## src/rtl/fifo_uart_pkg.sv

```systemverilog
// Shared types and constants for the FIFO-fed 8N1 UART transmitter.
package fifo_uart_pkg;

   localparam int unsigned UART_DATA_BITS  = 8;
   localparam int unsigned UART_BIT_IDX_W  = 3;
   localparam logic        UART_IDLE_LEVEL = 1'b1;

   typedef enum logic [2:0] {
      ST_IDLE  = 3'd0,
      ST_FETCH = 3'd1,
      ST_LOAD  = 3'd2,
      ST_START = 3'd3,
      ST_DATA  = 3'd4,
      ST_STOP  = 3'd5
   } uart_tx_state_t;

endpackage

```

## src/rtl/baud_tick_gen.sv

```systemverilog
// Bit-period counter: tick at terminal count, pre_tick_c one cycle earlier.
module baud_tick_gen #(
   parameter int unsigned CLKS_PER_BIT = 16
) (
   input  logic clk,
   input  logic rst_n,
   input  logic en,
   output logic tick,
   output logic pre_tick_c
);

   localparam int unsigned CNT_W = (CLKS_PER_BIT > 1) ? $clog2(CLKS_PER_BIT) : 1;
   localparam logic [CNT_W-1:0] CNT_LAST = CNT_W'(CLKS_PER_BIT - 1);
   localparam logic [CNT_W-1:0] CNT_PRE  = CNT_W'(CLKS_PER_BIT - 2);

   logic [CNT_W-1:0] cnt_q;
   logic [CNT_W-1:0] cnt_d;

   always_comb begin
      cnt_d = '0;
      if (en) begin
         cnt_d = (cnt_q == CNT_LAST) ? '0 : cnt_q + CNT_W'(1);
      end
   end

   always_ff @(posedge clk or negedge rst_n) begin
      if (!rst_n) begin
         cnt_q <= '0;
      end else begin
         cnt_q <= cnt_d;
      end
   end

   // pre_tick_c lets the parent register outputs that must coincide with tick
   assign tick       = en && (cnt_q == CNT_LAST);
   assign pre_tick_c = en && (cnt_q == CNT_PRE);

endmodule

```

## src/rtl/fifo_uart_tx.sv

```systemverilog
// Drains a synchronous FIFO one byte per 8N1 frame onto a serial line.
module fifo_uart_tx
   import fifo_uart_pkg::*;
#(
   parameter int unsigned CLKS_PER_BIT = 16,
   parameter int unsigned DATA_W       = UART_DATA_BITS
) (
   input  logic              clk,
   input  logic              rst_n,
   input  logic              fifo_empty,
   output logic              fifo_rd_en,
   input  logic [DATA_W-1:0] fifo_data,
   output logic              tx,
   output logic              busy,
   output logic              tx_done
);

   localparam logic [UART_BIT_IDX_W-1:0] BIT_LAST = UART_BIT_IDX_W'(DATA_W - 1);

   uart_tx_state_t            state_q, state_d;
   logic [DATA_W-1:0]         shift_q, shift_d;
   logic [UART_BIT_IDX_W-1:0] bit_idx_q, bit_idx_d;
   logic                      tx_q, tx_d;
   logic                      fifo_rd_en_q, fifo_rd_en_d;
   logic                      busy_q, busy_d;
   logic                      tx_done_q, tx_done_d;
   logic                      baud_en;
   logic                      tick;
   logic                      pre_tick;

   assign baud_en = (state_q == ST_START) || (state_q == ST_DATA) || (state_q == ST_STOP);

   baud_tick_gen #(
      .CLKS_PER_BIT(CLKS_PER_BIT)
   ) u_baud (
      .clk       (clk),
      .rst_n     (rst_n),
      .en        (baud_en),
      .tick      (tick),
      .pre_tick_c(pre_tick)
   );

   // Outputs are registered from next-state values so they line up with state_q
   always_comb begin
      state_d   = state_q;
      shift_d   = shift_q;
      bit_idx_d = bit_idx_q;
      tx_done_d = 1'b0;

      case (state_q)
         ST_IDLE: begin
            if (!fifo_empty) begin
               state_d = ST_FETCH;
            end
         end
         ST_FETCH: begin
            state_d = ST_LOAD;
         end
         ST_LOAD: begin
            shift_d   = fifo_data;
            bit_idx_d = '0;
            state_d   = ST_START;
         end
         ST_START: begin
            if (tick) begin
               state_d = ST_DATA;
            end
         end
         ST_DATA: begin
            if (tick) begin
               shift_d   = shift_q >> 1;
               bit_idx_d = bit_idx_q + UART_BIT_IDX_W'(1);
               if (bit_idx_q == BIT_LAST) begin
                  state_d = ST_STOP;
               end
            end
         end
         ST_STOP: begin
            tx_done_d = pre_tick;
            if (tick) begin
               state_d = ST_IDLE;
            end
         end
         default: begin
            state_d = ST_IDLE;
         end
      endcase

      fifo_rd_en_d = (state_d == ST_FETCH);
      busy_d       = (state_d != ST_IDLE);
      case (state_d)
         ST_START: tx_d = 1'b0;
         ST_DATA:  tx_d = shift_d[0];
         default:  tx_d = UART_IDLE_LEVEL;
      endcase
   end

   always_ff @(posedge clk or negedge rst_n) begin
      if (!rst_n) begin
         state_q      <= ST_IDLE;
         shift_q      <= '0;
         bit_idx_q    <= '0;
         tx_q         <= UART_IDLE_LEVEL;
         fifo_rd_en_q <= 1'b0;
         busy_q       <= 1'b0;
         tx_done_q    <= 1'b0;
      end else begin
         state_q      <= state_d;
         shift_q      <= shift_d;
         bit_idx_q    <= bit_idx_d;
         tx_q         <= tx_d;
         fifo_rd_en_q <= fifo_rd_en_d;
         busy_q       <= busy_d;
         tx_done_q    <= tx_done_d;
      end
   end

   assign tx         = tx_q;
   assign fifo_rd_en = fifo_rd_en_q;
   assign busy       = busy_q;
   assign tx_done    = tx_done_q;

endmodule

```

## config.mk

```make
export PLATFORM = asap7
export DESIGN_NAME = fifo_uart_tx
export DESIGN_NICKNAME = d
export VERILOG_FILES = /design/src/rtl/fifo_uart_pkg.sv /design/src/rtl/baud_tick_gen.sv /design/src/rtl/fifo_uart_tx.sv
export SDC_FILE = /design/constraint.sdc
export NUM_CORES = 1
export LEC_CHECK = 0
export BUFFER_PORTS_ARGS = -buffer_cell BUFx2_ASAP7_75t_R
export CORE_ASPECT_RATIO = 0.7
export CORE_MARGIN = 0.5
export CORE_UTILIZATION = 25
export CORNER = WC
export CTS_BUF_LIST = BUFx2_ASAP7_75t_R
export CTS_CLUSTER_SIZE = 12
export DETAILED_ROUTE_END_ITERATION = 10
export PLACE_DENSITY_LB_ADDON = 0.1
export SLEW_MARGIN = 10
export SYNTH_ARGS = -nofsm -noshare
export SYNTH_HDL_FRONTEND = slang
export SYNTH_SLANG_ARGS = --single-unit
```

## constraint.sdc

```tcl
# times in ps, capacitances in fF
create_clock -name clk -period 1000 [get_ports clk]
set_input_delay 50 -clock clk [delete_from_list [all_inputs] [get_ports clk]]
set_output_delay 50 -clock clk [all_outputs]
set_load 0.5 [all_outputs]
```

==> summary.md, run 1 <==
| Metric | Value |
|---|---|
| # diodes | 0 |
| Mapped Cells | 112 |
| Synthesis-to-finish area growth | 19.19% |
| Initial cell density of the core | 0.2527 |
| Final net count | 160 |
| Synth Area per Inst | 0.1472 µm² |
| Num CTS Buffers | 3 |
| DRT Pass-1 Iters | 2 |
| CP Launch Type | flop |
| CTS Sinks | 22 |
| Final Setup Violations | 0 |
| Design Area, Final | 19.65 µm² |
| Rel. slew slack | 0.5106 |
| Core box area | 65.25 µm² |
| Cell count of the worst hold path | 2 |
| Synthesized cell area | 16.49 µm² |
| XOR/XNOR share of the synthesized area | 0.009726 |
| Adder-Cell Fraction of Synth Area | 0 |
| Compound-cell area share of the yosys netlist | 0.1760 |
| Die Y-Extent | 7.795 µm |
| RSZ-0062 raised after global routing | false |
| CP Data Required Time | 1045 ps |
| Slew at the pin closest to its max-slew limit | 156.6 ps |
| Final Hold Violating Endpoints | 0 |
| Outcome | completed |
| Critical path fanouts, max | 11 |
| Seq/Total Area, Yosys | 0.5057 |
| H-tree depth | 1 |
| Num rows | 25 |
| VDD IR max | 0.3162 mV |
| Post-route ant nets | 0 |
| Skew-Pair Late Insertion Delay | 70 ps |
| Cell variety after synth | 28 |
| Setup slack after layout | 543.6 ps |
| Via density per instance | 5.259 |
| Combinational family with the most area after synthesis | simple AND/OR/NAND/NOR gates |
| R2R Setup Slk | 544 ps |
| Pwr Density | 1331 nW/µm² |
| Root buffer cell | BUFx2 |
| Total track usage | 0.04367 |
| DR iter-0 viols | 11 |
| Worst R2R Path Depth | 5 |
| DRC Markers | 0 |
| Synthesis Warnings | 1 |
| Fin cells | 197 |
| Worst path arrival time | 502 ps |
| Setup TNS | 0 ps |
| Placer congestion estimate | 0.5624 |
| Clock Skews | 7.826 ps |
| Grt ovf | 0 |
| Setup Fix Bufs, Post-CTS | 0 |
| Static Leak | 0.1969 µW |
| Simple-Gate Fraction of Synth Area | 0.2078 |
| Share of post-route cells with drive strength above 1 | 0.2585 |
| CTS clk-pin slew, worst paths | 51 ps |
| Die Area | 83.46 µm² |
| DRT Wirelength | 270 µm |
| Max-slew violation count | 0 |
| Max cap viols | 0 |
| Clock Path Buffers | 2 |
| IO Port Bufs | 14 |
| CTS tree | built |
| # IOs | 15 |
| Setup CP Type | flop to flop |
| Worst hold slack | 7.527 ps |
| Die Wd | 10.71 µm |
| Wire per inst | 1.371 µm |
| Synth Register Bits | 22 |
| Post-place setup slack | 551.3 ps |
| Largest net degree at the start of global routing | 23 |
| Detailed placer's ending HPWL | 207.4 µm |
| First-pass GRT wire length | 445 µm |
| Inst Count DP | 192 |
| Worst Hold Class | input pin to flop |
| Final min period | 456.4 ps |
| Placed cell areas | 19.29 µm² |
| Fmax | 2191 MHz |
| Vias post-DR | 1036 |
| CP Capture Type | flop |
| Resized Gates After CTS | 0 |
| Fin crit share | 0.4564 |
| Vias in the first global route | 966 |
==> per-stage QoR <==
step | total power [µW] | util
after floorplan | 17.54 | -
after global placement | 18.48 | 0.2956
after detailed placement | 18.47 | 0.2956
after CTS | 26.78 | 0.3012
after global routing | 27.37 | 0.3012
final | 26.16 | 0.3012
==> layer usage <==
layer  GRT usage  up-vias  wire length [µm]
M1             -      416                 -
M2        0.1093      559               127
M3       0.07308       45               114
M4       0.01934       16                18
M5       0.01325        0                 9
M6             0        0                 0
M7             0        -                 0
==> layout by cell type, fill, tap and decap left out, drive strengths merged <==
master,n
NAND2,2
OA21,2
OR4,3
DFFASRHQN,22
TIEHI,22
OAI21,1
OA31,1
AND4,1
BUF,19
AND2,7
OR2,2
AO21,11
NOR3,1
AND5,1
NOR2,5
INV,23
OR3,6
AOI21,1
XOR2,1
OA211,2
AND3,6
AO22,8
==> flip-flops by register name, summed over array words and instances (netlist names) <==
name / count
bit_idx_q: 3
busy: 1
fifo_rd_en: 1
shift_q: 8
state_q: 3
tx: 1
tx_done: 1
u_baud.cnt_q: 4
==> synth_stat cells <==
cell type	n	area [µm²]
AND2x2	6	0.5249
NOR3x1	1	0.1604
NAND2x1	2	0.1750
AND4x1	1	0.1021
TIEHIx1	1	0.04374
OR2x2	2	0.1750
AND3x4	1	0.2041
AND2x4	1	0.1458
AND5x1	1	0.1166
NOR2x1	3	0.2624
INVx2	1	0.05832
NOR2x2	2	0.2916
AOI21x1	1	0.1166
INVx1	22	0.9623
BUFx3	1	0.08748
OA211x2	2	0.2333
OR3x1	6	0.5249
BUFx2	1	0.07290
AND3x1	5	0.4374
OR4x1	3	0.3062
BUFx6f	3	0.4374
OA21x2	2	0.2041
DFFASRHQNx1	22	8.340
AO21x1	11	0.9623
OA31x2	1	0.2187
AO22x1	8	1.050
OAI21x1	1	0.1166
XOR2x2	1	0.1604
==> critical path, stage by stage (launching register included) <==
cell	delay, ps
DFFASRHQNx1	128
OR4x1	90
NOR3x1	76
AO22x1	63
AO21x1	32
OA31x2	41
==> power by group <==
group / total (µW) / switching [µW] / internal, µW
Sequential: 15.6 / 0.110 / 15.4
Combinational: 2.48 / 1.35 / 0.996
Clock: 8.07 / 5.63 / 2.44
==> cell type report <==
class / count / area [µm²]
sequential: 22 / 8.340
inverter: 23 / 1.021
clock buffer: 3 / 0.2187
tie: 22 / 0.9623
tap: 50 / 1.458
multi-input combinational: 61 / 6.488
timing repair buffer: 16 / 1.166
fill: 318 / 45.59
==> path summary, 6_finish.rpt <==
kind / endpoint / from
worst max-delay path: tx / u_baud.cnt_q[0]
worst min-delay path: shift_q[7] / fifo_data[7]
worst max register to register: tx / u_baud.cnt_q[0]
worst min register to register: shift_q[7] / shift_q[7]
max in group asynchronous: tx / rst_n
min in group asynchronous: tx_done / rst_n
==> cells by family after synthesis <==
family                 Yosys count
AND/OR/NAND/NOR                 34
buffers and inverters           28
AO/OA/AOI/OAI                   26
flip-flops                      22
XOR/XNOR                         1
other                            1
==> timing repair <==
action,CTS,global route
hold endpoints to repair,22,0
hold buffers,2,0
setup endpoints to repair,0,0
Power figures use the tool's default switching activity.
==> run 2: changes to the inputs <==
==> constraint.sdc (replaced) <==
# times in ps, capacitances in fF
create_clock -name clk -period 440 [get_ports clk]
set_input_delay 22 -clock clk [delete_from_list [all_inputs] [get_ports clk]]
set_output_delay 22 -clock clk [all_outputs]
set_load 0.5 [all_outputs]
==> summary.md, run 2 (same netlist as run 1, synthesis figures left out) <==
| Metric | Value |
|---|---|
| Static Leak | 0.2279 µW (+16%) |
| Die Y-Extent | 7.795 µm (unchanged) |
| H-tree depth | 1 (unchanged) |
| Biggest register | shift_q |
| Setup CP Type | flop to flop |
| Most frequent cells in the layout | 41 x BUFx2, 22 x INVx1, 22 x DFFASRHQNx1, 22 x TIEHIx1, 11 x AO21x1 |
| CP Capture Type | flop |
| Num rows | 25 (unchanged) |
| Max FFs per register | 8 (unchanged) |
| Num CTS Buffers | 3 (unchanged) |
| Synthesis-to-finish area growth | 29.27% |
| CTS tree | built |
| Layout filler cell count | 344 (+8.2%) |
| Storage element area | 8.340 µm² (unchanged) |
| Setup TNS | 0 ps (unchanged) |
| Pwr Density | 2947 nW/µm² (+120%) |
| Largest net degree at the start of global routing | 22 (-4.3%) |
| Clock Skews | 7.364 ps (-0.4615 ps) |
| Via density per instance | 5.218 (-0.77%) |
| Fmax | 2444 MHz (+12%) |
| DRC Markers | 0 (unchanged) |
| Placer congestion estimate | 0.5196 (-7.6%) |
| Total power | 62.82 µW (+140%) |
| CP Cell Sequence | OR4x1, BUFx2, OR4x1, AND3x1, NOR2x2, OA31x2 |
| Wire per inst | 1.323 µm (-3.5%) |
| Initial cell density of the core | 0.2527 (unchanged) |
| Commonest non-fill, non-tap cell in the layout | BUFx2 |
| Wl on M2 | 130 µm (+2.4%) |
| M4 Wirelength | 18 µm (unchanged) |
| Detailed placer's ending HPWL | 217.7 µm (+5.0%) |
| CP Data Required Time | 488 ps (-557 ps) |
| RSZ-0062 raised after global routing | false |
| M3 WL | 138 µm (+21%) |
| Core box area | 65.25 µm² (unchanged) |
| Die Wd | 10.71 µm (unchanged) |
| DRT Pass-1 Iters | 2 (unchanged) |
| Share of post-route cells with drive strength above 1 | 0.3588 (+0.1003) |
| Outcome | completed |
| First-pass GRT wire length | 495 µm (+11%) |
| Die Area | 83.46 µm² (unchanged) |
| Worst hold slack | 7.969 ps (+0.4424 ps) |
| Max-slew violation count | 0 (unchanged) |
| Slew at the pin closest to its max-slew limit | 144.0 ps (-12.65 ps) |
| Crit path max-delay cell type | DFFASRHQNx1 |
| Total track usage | 0.04860 (+0.004932) |
| CP max stage delay | 114 ps (-14 ps) |
| Multi-input gate area | 6.488 µm² (unchanged) |
| Largest regs | shift_q: 8 flops, u_baud.cnt_q: 4 flops |
| # IOs | 15 (unchanged) |
| CTS Sinks | 22 (unchanged) |
| Clock Path Buffers | 2 (unchanged) |
| Worst path arrival time | 457 ps (-45 ps) |
| Grt ovf | 0 (unchanged) |
| IO Port Bufs | 14 (unchanged) |
| Rel. slew slack | 0.5501 (+0.03953) |
| Skew-Pair Late Insertion Delay | 71 ps (+2 ps) |
| Vias post-DR | 1148 (+11%) |
| Vias in the first global route | 1098 (+14%) |
| Fin crit share | 0.9297 (+0.4734) |
| Final min period | 409.1 ps (-47.28 ps) |
| Final net count | 182 (+14%) |
| Final Setup Violations | 0 (unchanged) |
| Root buffer cell | BUFx2 |
| Resized Gates After CTS | 0 (unchanged) |
| DR iter-0 viols | 6 (-5) |
| Critical path fanouts, max | 4 (-7) |
| Final Hold Violating Endpoints | 0 (unchanged) |
| CTS clk-pin slew, worst paths | 61 ps (+10 ps) |
| Post-route ant nets | 0 (unchanged) |
| CP Launch Type | flop |
| Crit path top cell by count | OR4x1 |
| Max cap viols | 0 (unchanged) |
| DRT Wirelength | 291 µm (+7.8%) |
| # diodes | 0 (unchanged) |
| VDD IR max | 0.8555 mV (+170%) |
| Worst Hold Class | input pin to async pin |
==> run 2: changes by cell type in the layout (fill, tap and decap cells not counted) <==
cell | before | now
INVx2 | 1 | 2
BUFx2 | 19 | 41
==> run 2: final cells by class <==
type                            instances  share of cell area
Tie cell                               22             0.04514
Clock buffer                            3             0.01026
Inverter                               23             0.04788
Sequential cell                        22              0.3912
Clock inverter                          1            0.002736
Multi-Input combinational cell         61              0.3044
Timing Repair Buffer                   38              0.1300
Tap cell                               50             0.06840
==> run 2: timing repair <==
| action | CTS | global route |
|---|---|---|
| endpoints found under the hold margin | 31 | 0 |
| setup buffers | 0 | 0 |
| hold buffers | 16 | 0 |
==> run 2: stage by stage <==
stage | util | worst slack [ps] | std cells | instance area, µm²
finish | 0.3267 | 30.91 | 220 | 21.32
global route | 0.3267 | 19.08 | 220 | 21.32
CTS | 0.3267 | 29.36 | 220 | 21.32
detailed placement | 0.3046 | 38.08 | 200 | 19.87
global placement | 0.3046 | 43.19 | 200 | 19.87
floorplan | - | 40.52 | 133 | 17.41
==> run 2: worst paths after layout <==
path | start | end | slack, ps | cells after the start
setup / recovery | u_baud.cnt_q[3] | tx | 31 | 6
hold / removal | rst_n | tx | 8 | 5
setup reg to reg | u_baud.cnt_q[3] | tx | 31 | 6
hold reg to reg | shift_q[7] | shift_q[7] | 98 | 2
max in group asynchronous | rst_n | bit_idx_q[2] | 342 | 5
min in group clk | fifo_empty | fifo_rd_en | 11 | 5
==> run 2: critical path: cells and delay by family, from the launching register on <==
kind | cells | cell delay, ps
flip-flops | 1 | 114
AND/OR/NAND/NOR | 4 | 186
buffers and inverters | 1 | 43
AO/OA/AOI/OAI | 1 | 43
==> run 2: routing by layer <==
metal,part of all wire,up-vias,global-route usage
M1,-,461,-
M2,0.45,635,0.1171
M3,0.47,41,0.09144
M4,0.062,11,0.01884
M5,0.014,0,0.009009
M6,0,0,0
M7,0,-,0
==> run 2: where the power goes <==
group / internal [µW] / switching, µW / total, µW / leakage, µW
combinational: 3.49 / 3.40 / 7.06 / 0.170
sequential: 35.1 / 0.256 / 35.4 / 0.0543
clock: 6.02 / 14.3 / 20.4 / 0.00354
==> run 3: changes to the inputs <==
--- a/config.mk
+++ b/config.mk
@@ -10,7 +10,7 @@
 export CORE_MARGIN = 0.5
 export CORE_UTILIZATION = 25
 export CORNER = WC
-export CTS_BUF_LIST = BUFx2_ASAP7_75t_R
+export CTS_BUF_LIST = BUFx16f_ASAP7_75t_R
 export CTS_CLUSTER_SIZE = 12
 export DETAILED_ROUTE_END_ITERATION = 10
 export PLACE_DENSITY_LB_ADDON = 0.1
==> summary.md, run 3 (same netlist as run 1, synthesis figures left out) <==
| Metric | Value |
|---|---|
| Fin crit share | 0.9179 (-0.01183) |
| First-pass GRT wire length | 482 µm (-2.6%) |
| Pwr Density | 4612 nW/µm² (+56%) |
| Setup TNS | 0 ps (unchanged) |
| Max FFs per register | 8 (unchanged) |
| # diodes | 0 (unchanged) |
| Final Setup Violations | 0 (unchanged) |
| Placed cell areas | 19.87 µm² (unchanged) |
| Setup Fix Bufs, Post-CTS | 0 (unchanged) |
| Vias in the first global route | 1043 (-5.0%) |
| CP Launch Type | flop |
| Num rows | 25 (unchanged) |
| Slew at the pin closest to its max-slew limit | 152.6 ps (+8.589 ps) |
| Largest net degree at the start of global routing | 23 (+4.5%) |
| H-tree depth | 1 (unchanged) |
| Design Area, Final | 20.89 µm² (-2.0%) |
| Initial cell density of the core | 0.2527 (unchanged) |
| Final Hold Violating Endpoints | 12 (+12) |
| Worst hold slack | -2.482 ps (-10.45 ps) |
| Die Wd | 10.71 µm (unchanged) |
| Vias post-DR | 1107 (-3.6%) |
| Clock power share | 0.573 (+0.249) |
| IO Port Bufs | 14 (unchanged) |
| CTS tree | built |
| CTS Hold Buffers Added | 0 (-16) |
| CTS clk-pin slew, worst paths | 16 ps (-45 ps) |
| Final net count | 166 (-8.8%) |
| Synthesis-to-finish area growth | 26.70% |
| CP Data Required Time | 459 ps (-28 ps) |
| Most frequent cells in the layout | 22 x INVx1, 22 x DFFASRHQNx1, 22 x TIEHIx1, 22 x BUFx2, 11 x AO21x1 |
| RSZ-0062 raised after global routing | false |
| Via density per instance | 5.426 (+4.0%) |
| DRT Wirelength | 288 µm (-1.0%) |
| Worst path arrival time | 423 ps (-34 ps) |
| Fin util | 0.3202 (-0.006481) |
| # IOs | 15 (unchanged) |
| Net Sw Frac | 0.2187 (-0.06783) |
| Rel. slew slack | 0.5233 (-0.02684) |
| Clock Path Buffers | 2 (unchanged) |
| Sequential share of power | 0.373 (-0.190) |
| Clock Skews | 2.155 ps (-5.210 ps) |
| Fmax | 2476 MHz (+1.3%) |
| DRT Pass-1 Iters | 2 (unchanged) |
| Placer congestion estimate | 0.5196 (unchanged) |
| CP Capture Type | flop |
| Logic pwr share | 0.054 (-0.058) |
| Resized Gates After CTS | 0 (unchanged) |
| Detailed placer's ending HPWL | 217.7 µm (unchanged) |
| Core box area | 65.25 µm² (unchanged) |
| Worst R2R Path Depth | 6 (unchanged) |
| Sw power | 21.08 µW (+17%) |
| Max-slew violation count | 0 (unchanged) |
| DR iter-0 viols | 13 (+7) |
| Largest regs | shift_q: 8 flops, u_baud.cnt_q: 4 flops |
| Failing checks | negative hold slack |
| Critical path fanouts, max | 4 (unchanged) |
| Static Leak | 0.2312 µW (+1.4%) |
| Max cap viols | 0 (unchanged) |
| CTS Sinks | 22 (unchanged) |
| Post-route ant nets | 0 (unchanged) |
| Die Area | 83.46 µm² (unchanged) |
| Pint | 75.05 µW (+68%) |
| Die Y-Extent | 7.795 µm (unchanged) |
| DRC Markers | 0 (unchanged) |
| VDD IR max | 1.754 mV (+110%) |
| Wire per inst | 1.412 µm (+6.7%) |
| Worst Hold Class | input pin to async pin |
| Outcome | complete, but fails checks |
| Skew-Pair Late Insertion Delay | 51 ps (-21 ps) |
| Share of post-route cells with drive strength above 1 | 0.2922 (-0.06662) |
| Num CTS Buffers | 3 (unchanged) |
| Total track usage | 0.04744 (-0.001166) |
| Root buffer cell | BUFx16f |
| Biggest register | shift_q |
| Setup CP Type | flop to flop |
| Grt ovf | 0 (unchanged) |
| Final min period | 403.9 ps (-5.206 ps) |
==> run 3: changes by cell type in the layout (fill, tap and decap cells not counted) <==
cell,delta
BUFx2,-19
BUFx16f,+3
==> run 3: final timing paths <==
path | start | slack, ps | to
worst min register to register | shift_q[7] | 100 | shift_q[7]
min in group clk | fifo_empty | 0.7 | fifo_rd_en
worst max-delay path | u_baud.cnt_q[3] | 36 | tx
max in group asynchronous | rst_n | 370 | tx
worst min-delay path | rst_n | -2 | fifo_rd_en
worst max register to register | u_baud.cnt_q[3] | 36 | tx
==> run 3: critical path: stages, from the launching register on <==
cell	delay, ps
DFFASRHQNx1	100
OR4x1	74
BUFx2	43
OR4x1	56
AND3x1	35
NOR2x2	21
OA31x2	43
==> run 3: area by class of cell <==
class	count	area, µm²
tie cells	22	0.9623
clock buffers	3	0.9623
inverters	23	1.021
repair buffers	22	1.604
flip-flops and latches	22	8.340
clock inverters	1	0.05832
well taps	50	1.458
fillers	334	44.35
multi-input cells	61	6.488
==> run 3: metal layers <==
metal  track usage  vias up  routed length (µm)
M1               -      429                   -
M4         0.02033       13                  17
M5         0.01166        0                   6
M6               0        0                   0
M3         0.08558       38                 132
M2          0.1144      627                 133
M7               0        -                   0
==> run 3: power groups by stage <==
| stage | clock network, µW | registers [µW] | logic, µW |
|---|---|---|---|
| 6_report | 55.2 | 35.9 | 5.21 |
| 5_1_grt | 57.1 | 35.9 | 5.68 |
| 4_1_cts | 56.1 | 35.9 | 5.26 |
| 3_5_place_dp | 0 | 36.5 | 5.25 |
| 3_3_place_gp | 0 | 36.4 | 5.27 |
| 2_1_floorplan | 0 | 36.4 | 3.19 |
==> run 3: through the flow <==
| step | hold WS, ps | cells | setup WS (ps) | power (µW) |
|---|---|---|---|---|
| 6_report | -2.482 | 204 | 36.12 | 96.36 |
| 5_1_grt | 1.797 | 204 | 25.01 | 98.74 |
| 4_1_cts | 0.5077 | 204 | 35.32 | 97.31 |
| 3_5_place_dp | 56.83 | 200 | 38.08 | 41.70 |
| 3_3_place_gp | 57.45 | 200 | 43.19 | 41.72 |
| 2_1_floorplan | -20.84 | 133 | 40.52 | 39.61 |
